### config.mk
export PLATFORM = asap7
export DESIGN_NAME = pc_sequencer
export DESIGN_NICKNAME = d
export VERILOG_FILES = /design/src/rtl/pc_sequencer.sv
export SDC_FILE = /design/constraint.sdc
export NUM_CORES = 1
export LEC_CHECK = 0
export BUFFER_PORTS_ARGS = -buffer_cell BUFx2_ASAP7_75t_R
export CAP_MARGIN = 10
export CORE_ASPECT_RATIO = 1.75
export CORE_UTILIZATION = 35
export CORNER = WC
export DETAILED_ROUTE_END_ITERATION = 10
export GPL_TIMING_DRIVEN = 1
export HOLD_SLACK_MARGIN = 12.0
export SYNTH_ARGS = -nofsm -noshare
export SYNTH_HDL_FRONTEND = slang
export SYNTH_SLANG_ARGS = --single-unit
### constraint.sdc
# times in ps, capacitances in fF
create_clock -name clk -period 1130 [get_ports clk]
set_input_delay 56.5 -clock clk [delete_from_list [all_inputs] [get_ports clk]]
set_output_delay 56.5 -clock clk [all_outputs]
set_load 3 [all_outputs]
### src/rtl/pc_sequencer.sv
// Program-counter sequencer: owns the PC, issues fetch requests with a ready
// handshake and applies execute-stage redirects followed by a timed pipeline flush.
module pc_sequencer #(
  parameter logic [31:0] RESET_PC     = 32'h0000_0000,
  parameter logic [31:0] TRAP_VEC     = 32'h0000_0100,
  parameter int unsigned FLUSH_CYCLES = 2
) (
  input  logic        clk,
  input  logic        rst_n,
  input  logic        stall,
  input  logic        ex_valid,
  input  logic        jump_flag,
  input  logic [31:0] jump_target,
  output logic        imem_req,
  output logic [31:0] imem_addr,
  input  logic        imem_ready,
  output logic [31:0] pc,
  output logic        flush,
  output logic        misalign,
  output logic [31:0] redirect_cnt
);

  typedef enum logic [1:0] {
    BOOT  = 2'd0,
    FETCH = 2'd1,
    FLUSH = 2'd2
  } state_t;

  localparam logic [2:0] FLUSH_INIT = 3'(FLUSH_CYCLES);

  state_t      state, state_next;
  logic [2:0]  flush_cnt, flush_cnt_next;
  logic [31:0] pc_next;
  logic [31:0] redirect_cnt_next;
  logic        misalign_next;

  // Misaligned targets trap instead of fetching from a half-word address.
  function automatic logic [31:0] redirect_pc(input logic [31:0] target);
    return (target[1:0] != 2'b00) ? TRAP_VEC : {target[31:2], 2'b00};
  endfunction

  always_ff @(posedge clk or negedge rst_n) begin
    if (!rst_n) begin
      state        <= BOOT;
      pc           <= RESET_PC;
      flush_cnt    <= 3'd0;
      misalign     <= 1'b0;
      redirect_cnt <= 32'd0;
    end else begin
      state        <= state_next;
      pc           <= pc_next;
      flush_cnt    <= flush_cnt_next;
      misalign     <= misalign_next;
      redirect_cnt <= redirect_cnt_next;
    end
  end

  always_comb begin
    state_next        = state;
    pc_next           = pc;
    flush_cnt_next    = flush_cnt;
    redirect_cnt_next = redirect_cnt;
    misalign_next     = 1'b0;
    imem_req          = 1'b0;
    flush             = 1'b0;
    case (state)
      BOOT: begin
        state_next = FETCH;
      end
      FETCH: begin
        imem_req = !stall;
        // A redirect wins over both stall and a coincident handshake.
        if (ex_valid && jump_flag) begin
          pc_next           = redirect_pc(jump_target);
          misalign_next     = (jump_target[1:0] != 2'b00);
          flush_cnt_next    = FLUSH_INIT;
          redirect_cnt_next = redirect_cnt + 32'd1;
          state_next        = FLUSH;
        end else if (!stall && imem_ready) begin
          pc_next = pc + 32'd4;
        end
      end
      FLUSH: begin
        flush          = 1'b1;
        flush_cnt_next = flush_cnt - 3'd1;
        if (flush_cnt <= 3'd1) begin
          state_next = FETCH;
        end
      end
      default: begin
        state_next = BOOT;
      end
    endcase
  end

  assign imem_addr = pc;

endmodule

* Word-level counts from Yosys, hierarchy flattened
Index checks and enable logic that the tools add are counted.
Widths: inputs -> output; s select.
** Cells by class
- Add/sub/neg operators :: 3
- Multipliers :: 0
- Divide/modulo/power cells :: 0
- Order comparisons :: 1
- Equal/unequal tests :: 4
- Shifts and indexed selects :: 0
- Multiplexer cells :: 12
- Bitwise gates (word level) :: 0
- Reductions and logical operators :: 11
** Operators by type and width (count)
- $mux 32 :: 3
- $add 32x1->32 const B :: 1
- $add 32x3->32 const B :: 1
- $reduce_and 2->1 :: 4
- $pmux 2 s3 :: 1
- $pmux 3 s2 :: 1
- $reduce_bool 2->1 :: 3
- $mux 1 :: 4
- $mux 2 :: 2
- $ne 2x2->1 const B :: 2
- $le 3x1->1 const B :: 1
- $mux 3 :: 1
- $sub 3x1->3 const B :: 1
- $eq 2x1->1 const B :: 1
- $eq 2x2->1 const B :: 1
- $logic_and 1x1->1 :: 2
- $logic_not 2->1 :: 1
- $logic_not 1->1 :: 1
** Storage, ports and cells
- Register bits after elaboration :: 70
- Latch bits :: 0
- RAM bits :: 0
- Bits in read-only memories :: 0
- Input port bits :: 38
- Word-level logic and storage cells :: 36
- Memories :: 0

* Depth between registers and ports, before layout
Gate-level depths: netlist of run 1.
- Depth in word-level cells :: 4
- Mapped depth :: 8
- Mapped depth without buffers :: 5

* Worst setup path after synthesis of run 1
OpenSTA, ideal clock, no wires.
- Path kind :: flip-flop to flip-flop
- Start :: register redirect_cnt[9]
- End :: register redirect_cnt[21]
- Setup time :: 34.5 ps
- Arrival time :: 493.5 ps
- Data required time :: 1095.5 ps
- Slack :: 602.0 ps
- Cell stages (with the launch flop) :: 7
- Buffers on the path :: 1
- Clock period less this slack :: 528.0 ps
- Path through :: DFFASRHQNx1 -> OR5x1 -> OR5x1 -> OR4x2 -> BUFx6f -> OR3x1 -> XNOR2x2
** Between the ends
- Longest elaborated chain between the ends :: 1
** RTL lines
- start: declaration :: RTL line 20 : output logic [31:0] redirect_cnt
- start signal: assignment :: RTL line 54 : redirect_cnt <= redirect_cnt_next;
- $add 32x1->32 :: RTL line 77 : redirect_cnt_next = redirect_cnt + 32'd1;
No other way between the ends.
A chain may end at the register's enable or synchronous reset.

* Worst setup path in the final report of run 1
- Start :: register redirect_cnt[9]
- End :: register redirect_cnt[30]
The elaborated chain is that of the path after synthesis.

==> impl_results.md, run 1 <==
* Outcome: finished clean
* HP Class: input pin to async pin
* Synth top area cells: DFFASRHQNx1 (43%), BUFx2 (6.5%), XNOR2x2 (5.6%)
* Multi-input logic area at 27.02 µm²
* #FFs+latches synth at 68
* Clk_skew at 7.824 ps
* Max-slew violations at 0
* DRC at 0
* Max cap viols at 0
* I/O pin total at 137
* P_leak at 699.2 nW
* RSZ-0062 raised after global routing: false
* Data arrival, critical path at 642 ps
* Sequential Area at 25.78 µm²
* # fillers at 946
* HPWL after DPL at 1.119 mm
* Minimum clock period at 578.8 ps
* Cells after synthesis at 442
* Core area at 167.2 µm²
* Post-Place Setup Slack at 540.7 ps
* Crit path required time at 1194 ps
* Final Hold Fails at 0
* Initial Util at 35.96%
* Setup TNS Final at 0 ps
* Synthesis warning total at 1
* Row count at 63
* Slew headroom at 30.34%
* Main synth FF type: DFFASRHQNx1
* Routability cong. at 0.5382
* First-pass GRT wire length at 2.299 mm
* Post-synth ARST share at 100.0%
* Crit path max fanout at 14
* Non-filler cells, final at 744
* Vias in the first global route at 4701
* Commonest cells in the netlist: INVx1 (72), DFFASRHQNx1 (68), BUFx2 (54)
* Fraction of layout cells with a size suffix above 1 at 36.73%
* Largest net degree at the start of global routing at 46
* CP Cell Sequence: OR5x1 > OR5x1 > OR4x2 > OR5x1 > XNOR2x2
* GRT Resource Usage Total at 7.839%
* Clk buf depth at 2
* Via count at 4726
* Slowest cell delay on critical path at 117 ps
* DP Cell Count at 719
* Clk pin slew, worst setup/hold paths at 39 ps
* Clock Latency Late Sink at 94 ps
* Final setup violation count at 0
* CP Class: flip-flop to flip-flop
* Crit share post-route at 51.22%
* Cell Pwr Density at 3064 nW/µm²
* Die area at 230.2 µm²
* Clk sink count at 68
* Worst Setup Slack, final at 551.2 ps
* First-pass iteration count of the detailed router at 4
* Die span in y at 19.34 µm
* Critical Path Source Type: flip-flop
* Post-DR vias/cell at 6.352
* Worst-Margin Slew at 222.9 ps
* Syn Std Cell Area at 60.11 µm²
* TritonCTS clock tree: done
* ANT nets after route at 0
* Most numerous cell on the critical path: OR5x1
* Total CTS buffers at 9
* Fmax at 1.728 GHz
* Sequential fraction of the synthesis area at 42.88%
* Most common cell in the netlist: INVx1
* Avg WL per Cell at 1.996 µm
* Top delay family on crit path: simple AND/OR/NAND/NOR gates
* Final #Nets at 651
* Port Buf Inserts at 132
* Max stage delay cell, worst path: DFFASRHQNx1
* Critical path capture point type: flip-flop
* Total grt overflow at 0
* Die Width at 11.91 µm
* Worst VDD drop at 0.0009175 V
* Reg2reg setup slack at 551 ps
* DRT Wirelength at 1.485 mm
* H-tree depth at 3
* Area added between synthesis and finish at 25.39%
* ANT cells at 0
* Share of the synthesized area in the top cell type at 42.88%
* Syn Area/Cell at 0.1360 µm²
* Yosys cell types at 31
* Cell taking the most area after synthesis: DFFASRHQNx1
* Root Buffer: BUFx4
* Starting DRC count in detailed routing at 96
* Worst Path Buf+Inv at 0
-- area by class of cell --
type | count | area share (%)
clock buffer | 11 | 1.760
clock inverter | 5 | 0.9284
inverter | 72 | 4.178
multi-input combinational | 245 | 35.84
sequential | 68 | 34.20
tap | 126 | 4.874
tie | 72 | 4.178
timing repair buffer | 145 | 14.04
-- state kept, by name, summed over array words and instances, names as in the netlist --
name	count
misalign	1
flush_cnt	3
imem_addr	30
state	2
redirect_cnt	32
-- per-layer routing --
metal	track usage (%)	part of all wire [%]	wire, µm
M7	0	0	0
M2	14.95	33	492
M5	2.939	4.5	67
M3	17.47	53	785
M6	0	0	0
M4	2.615	9.4	139
-- where the power goes --
group          switching [mW]  internal (mW)  leakage (nW)
Sequential             0.0182         0.0681           154
Combinational          0.0588         0.0435           513
Clock                  0.0225         0.0192          31.6
-- worst register-to-register path: stages, from the launching register on --
cell	delay [ps]
DFFASRHQNx1	117
OR5x1	103
OR5x1	88
OR4x2	108
OR5x1	86
XNOR2x2	46
-- final timing paths --
check	end	start	depth (start not counted)
setup / recovery	redirect_cnt[30]	redirect_cnt[9]	5
hold / removal	imem_addr[19]	rst_n	2
setup reg to reg	redirect_cnt[30]	redirect_cnt[9]	5
hold reg to reg	imem_addr[29]	imem_addr[29]	1
max in group asynchronous	flush_cnt[2]	rst_n	3
min in group clk	imem_addr[6]	jump_target[6]	3
-- timing repair --
item | 4_1_cts | 5_1_grt
setup buffers | 0 | 0
endpoints found under the hold margin | 51 | 1
resized for setup | 0 | 0
hold buffers | 8 | 1
-- metrics by stage --
step | hold WS, ps | utilization (%) | instance area [µm²] | power (mW)
2_1_floorplan | 28.25 | - | 63.18 | 0.1633
5_1_grt | 12.28 | 45.09 | 75.38 | 0.2398
3_5_place_dp | 95.60 | 43.49 | 72.70 | 0.1910
3_3_place_gp | 96.32 | 43.49 | 72.70 | 0.1901
4_1_cts | 13.05 | 45.05 | 75.31 | 0.2327
6_report | 15.52 | 45.09 | 75.38 | 0.2309
-- placed cells by master, fill, tap and decap left out --
cell	Yosys	routed
OA22x2	5	5
TIELOx1	1	4
OA21x2	14	14
INVx5	0	3
OR3x1	23	23
OA211x2	1	1
CKINVDCx5p33	0	1
OA31x2	1	1
INVx3	0	1
AO21x1	36	36
NAND2x1	8	8
AND2x2	9	9
OR2x2	8	8
OAI21x1	7	7
OR5x2	5	5
BUFx2	54	144
TIEHIx1	1	68
AOI22x1	6	6
AOI21x1	9	9
BUFx3	0	1
INVx1	72	72
NOR3x1	3	3
AND3x1	11	11
OR4x1	18	18
XNOR2x1	6	6
XNOR2x2	21	21
AND4x1	2	2
DFFASRHQNx1	68	68
OR5x1	13	13
NOR2x1	14	14
AO22x1	9	9
BUFx4	0	9
AO221x1	3	3
BUFx10	0	2
AO32x1	11	11
OR4x2	2	2
-- kinds of logic (layout without fill, tap and decap cells) --
group	count (synthesis)	count (layout)	synth area share (%)
xor+xnor	27	27	7.349
other cells	2	72	0.1455
simple gates	116	116	18.82
buf+inv	127	233	12.03
flops	68	68	42.88
compound gates	102	102	18.77
(Power assumes the default switching activity.)
==> run 2, diff against run 1 <==
==> constraint.sdc (replaced) <==
# times in ps, capacitances in fF
create_clock -name clk -period 470 [get_ports clk]
set_input_delay 23.5 -clock clk [delete_from_list [all_inputs] [get_ports clk]]
set_output_delay 23.5 -clock clk [all_outputs]
set_load 3 [all_outputs]
==> impl_results.md, run 2 (synthesis results as in run 1) <==
* Outcome: finished, violations left
* Violated checks: setup timing
* Clk buf depth at 2
* Row count at 63
* Most frequent cells in the layout: BUFx2 (242), INVx1 (72), DFFASRHQNx1 (68), TIEHIx1 (68), AO21x1 (36)
* Final setup violation count at 12
* Fmax at 2.024 GHz
* Crit path max fanout at 5
* Critical Path Source Type: flip-flop
* Clk pin slew, worst setup/hold paths at 34 ps
* Post-DR vias/cell at 6.150
* Die span in y at 19.34 µm
* Starting DRC count in detailed routing at 75
* Clk_skew at 6.968 ps
* GRT Resource Usage Total at 8.443%
* Worst VDD drop at 0.003323 V
* Slew headroom at 33.96%
* Minimum clock period at 494.2 ps
* RSZ-0062 raised after global routing: true
* Final std cell area, no fill at 83.84 µm²
* Data arrival, critical path at 560 ps
* ANT cells at 0
* TritonCTS clock tree: done
* Core area at 167.2 µm²
* Die area at 230.2 µm²
* Die Width at 11.91 µm
* First-pass GRT wire length at 2.493 mm
* Commonest non-fill, non-tap cell in the layout: BUFx2
* Area added between synthesis and finish at 39.46%
* Largest Register: redirect_cnt
* Port Buf Inserts at 132
* Worst Setup Slack, final at -24.17 ps
* Root Buffer: BUFx4
* Clock Latency Late Sink at 93 ps
* HPWL after DPL at 1.191 mm
* Avg WL per Cell at 1.839 µm
* Fraction of layout cells with a size suffix above 1 at 46.44%
* Via count at 5264
* H-tree depth at 3
* Critical path capture point type: flip-flop
* DRT Wirelength at 1.574 mm
* CP Class: flip-flop to flip-flop
* DRC at 0
* Crit share post-route at 105.1%
* Routability cong. at 0.5463
* Largest net degree at the start of global routing at 48
* # fillers at 930
* Max cap viols at 0
* Vias in the first global route at 5229
* Final Hold Fails at 0
* Total grt overflow at 0
* ANT nets after route at 0
* Clk sink count at 68
* Max-slew violations at 0
* Placed inst area at 77.43 µm²
* Post-Place Setup Slack at -39.60 ps
* Core Util, Final at 50.15%
* First-pass iteration count of the detailed router at 4
* Total CTS buffers at 9
* Max reg flops at 32
* I/O pin total at 137
* P_leak at 841.8 nW
* HP Class: input pin to flip-flop
* Sequential Area at 25.78 µm²
* Final #Nets at 763
* Cell Pwr Density at 6975 nW/µm²
* Crit path required time at 536 ps
* Initial Util at 35.96%
* Multi-input logic area at 27.25 µm²
* Worst-Margin Slew at 211.3 ps
-- run 2: cell type report --
type / instances / share of cell area (%)
tap: 126 / 4.383
multi-input combinational: 246 / 32.50
clock buffer: 11 / 1.548
inverter: 72 / 3.757
tie: 72 / 3.757
timing repair buffer: 256 / 22.82
clock inverter: 5 / 0.4870
sequential: 68 / 30.75
-- run 2: path summary, 6_finish.rpt --
path	start	slack (ps)	cells past startpoint	end
max	redirect_cnt[10]	-24	6	redirect_cnt[21]
min	jump_target[18]	17	5	imem_addr[18]
max reg2reg	redirect_cnt[10]	-24	6	redirect_cnt[21]
min reg2reg	imem_addr[29]	93	1	imem_addr[29]
max in group asynchronous	rst_n	392	5	redirect_cnt[12]
min in group asynchronous	rst_n	27	5	redirect_cnt[29]
-- run 2: what timing repair did --
item | in CTS | in global routing
hold buffers | 48 | 2
gates cloned | 1 | 0
pin swaps | 6 | 10
endpoints found under the hold margin | 74 | 2
setup buffers | 5 | 5
setup endpoints to repair | 18 | 20
-- run 2: metrics by stage --
step | total power, mW | cells | setup TNS (ps) | hold slack [ps]
final | 0.5847 | 856 | -157.1 | 17.27
after global routing | 0.6076 | 856 | -313.2 | 12.58
after CTS | 0.5853 | 849 | -178.4 | 12.15
after detailed placement | 0.4844 | 779 | -250.1 | 68.11
after global placement | 0.4825 | 779 | -199.2 | 69.71
after floorplan | 0.3920 | 512 | -552.5 | -4.748
-- run 2: worst max-delay path, stage by stage, from the launching register on --
cell         delay, ps
DFFASRHQNx1         97
OR5x1               85
OR5x1               76
OR4x2               85
BUFx3               37
OR3x1               43
XNOR2x2             44
-- run 2: metal layers --
layer / wire, µm / up-vias / GRT usage, %
M4: 152 / 80 / 2.989
M3: 850 / 326 / 19.19
M1: - / 1974 / -
M7: 0 / - / 0
M5: 69 / 2 / 2.939
M2: 501 / 2882 / 15.67
M6: 0 / 0 / 0
-- run 2: power by group --
group	leakage (nW)	internal, mW	switching [mW]
clock	28.8	0.0434	0.0504
combinational	659	0.132	0.165
sequential	154	0.164	0.0288
==> run 3, diff against run 2 <==
==> constraint.sdc (replaced) <==
# times in ps, capacitances in fF
create_clock -name clk -period 470 [get_ports clk]
set_input_delay 70.5 -clock clk [delete_from_list [all_inputs] [get_ports clk]]
set_output_delay 70.5 -clock clk [all_outputs]
set_load 3 [all_outputs]
==> impl_results.md, run 3 (synthesis results as in run 1) <==
* Clk pin slew, worst setup/hold paths at 36 ps
* Root Buffer: BUFx4
* Critical Path Source Type: flip-flop
* # fillers at 933
* Die span in y at 19.34 µm
* Initial Util at 35.96%
* GRT Resource Usage Total at 8.377%
* Via count at 5010
* ANT nets after route at 0
* Critical Path Start: redirect_cnt[9]
* Row count at 63
* Crit share post-route at 104.3%
* Worst Setup Slack, final at -20.08 ps
* TritonCTS clock tree: done
* Top delay family on crit path: simple AND/OR/NAND/NOR gates
* CP Class: flip-flop to flip-flop
* Hold Path Depth at 3
* H-tree depth at 3
* Die area at 230.2 µm²
* Critical path capture point type: flip-flop
* Max-slew violations at 0
* Worst path depth at 5
* Clk buf depth at 2
* Slowest cell delay on critical path at 96 ps
* Reg2reg setup slack at -20 ps
* Routability cong. at 0.5370
* HPWL after DPL at 1.213 mm
* Multi-input logic area at 27.26 µm²
* Clock Latency Late Sink at 93 ps
* Die Width at 11.91 µm
* Commonest non-fill, non-tap cell in the layout: BUFx2
* Outcome: finished, violations left
* Crit path capture: redirect_cnt[30]
* Worst r2r path cells at 5
* Data arrival, critical path at 553 ps
* Max stage delay cell, worst path: DFFASRHQNx1
* Worst VDD drop at 0.003669 V
* Area added between synthesis and finish at 34.66%
* Fraction of layout cells with a size suffix above 1 at 43.29%
* Most numerous cell on the critical path: OR5x1
* ANT cells at 0
* First-pass GRT wire length at 2.427 mm
* Max cap viols at 0
* Worst Path Buf+Inv at 0
* I/O pin total at 137
* Core area at 167.2 µm²
* Largest Register: redirect_cnt
* Total CTS buffers at 9
* Largest net degree at the start of global routing at 44
* Slew headroom at 26.95%
* Cell Pwr Density at 7289 nW/µm²
* Fmax at 2.041 GHz
* Clk sink count at 68
* DRT Wirelength at 1.590 mm
* Reg2reg start: redirect_cnt[9]
* Final setup violation count at 14
* Crit path required time at 532 ps
* Total grt overflow at 0
* Final #Nets at 720
* Avg WL per Cell at 1.958 µm
* Crit path max fanout at 5
* Worst flop-to-flop path endpoint: redirect_cnt[30]
* Clk_skew at 7.700 ps
* Setup TNS Final at -145.0 ps
* Port Buf Inserts at 132
* Minimum clock period at 490.1 ps
* Worst-Margin Slew at 233.7 ps
* Sequential Area at 25.78 µm²
* CP Cell Sequence: OR5x1 > OR5x1 > OR4x2 > OR5x1 > XNOR2x2
* P_leak at 813.6 nW
* First-pass iteration count of the detailed router at 3
* Max reg flops at 32
* Violated checks: setup timing
* Post-DR vias/cell at 6.170
* Placed inst area at 77.39 µm²
* RSZ-0062 raised after global routing: true
* Starting DRC count in detailed routing at 113
* Most frequent cells in the layout: BUFx2 (198), INVx1 (71), DFFASRHQNx1 (68), TIEHIx1 (68), AO21x1 (36)
* Final Hold Fails at 0
* Vias in the first global route at 4909
* Final std cell area, no fill at 80.95 µm²
* HP Class: input pin to flip-flop
* DRC at 0
[run 3: final cells by class]
| cell class | instances | share of cell area, % |
|---|---|---|
| timing repair buffer | 213 | 19.85 |
| multi-input combinational | 246 | 33.68 |
| sequential | 68 | 31.84 |
| tie | 72 | 3.890 |
| inverter | 72 | 3.908 |
| clock inverter | 2 | 0.2161 |
| tap | 126 | 4.539 |
| clock buffer | 13 | 2.071 |
[run 3: worst min path at each step]
stage,to,startpoint,slack (ps)
after floorplan,flush_cnt[0],rst_n,42
after global placement,imem_addr[29],imem_addr[29],94
after detailed placement,imem_addr[29],imem_addr[29],95
after CTS,imem_addr[26],jump_target[26],12
after global routing,imem_addr[22],jump_target[22],15
final,imem_addr[22],jump_target[22],20
[run 3: tightest hold or removal path: stages]
cell and delay [ps]:
BUFx2 24, NAND2x1 21, AOI22x1 19
[run 3: layer usage]
| layer | part of all wire [%] | wire length [µm] | GRT usage (%) | vias up |
|---|---|---|---|---|
| M5 | 3.8 | 60 | 2.814 | 0 |
| M3 | 55 | 875 | 19.33 | 298 |
| M7 | 0 | 0 | 0 | - |
| M2 | 31 | 500 | 15.26 | 2753 |
| M6 | 0 | 0 | 0 | 0 |
| M1 | - | - | - | 1888 |
| M4 | 9.6 | 153 | 2.989 | 71 |
[run 3: power breakdown]
| part | switching, mW | internal [mW] |
|---|---|---|
| Sequential | 0.0290 | 0.164 |
| Clock | 0.0477 | 0.0536 |
| Combinational | 0.165 | 0.130 |
| Total | 0.242 | 0.347 |
[run 3: stage by stage]
stage	worst slack (ps)	utilization [%]	instances	total power [mW]	hold WS, ps
after global placement	-33.17	46.29	778	0.4821	94.36
after floorplan	-53.16	-	512	0.3920	42.25
final	-20.08	48.42	812	0.5900	19.82
after global routing	-29.75	48.42	812	0.6128	14.56
after detailed placement	-36.69	46.29	778	0.4844	95.43
after CTS	-20.76	47.72	798	0.5859	12.20
[run 3: timing repair]
action                                  CTS  global route
endpoints found under the setup margin   21            24
hold buffers                              0             4
pin swaps                                 9             9
gates cloned                              1             0
endpoints found under the hold margin     0            14
setup buffers                             4            10
gates resized for setup                   4             7
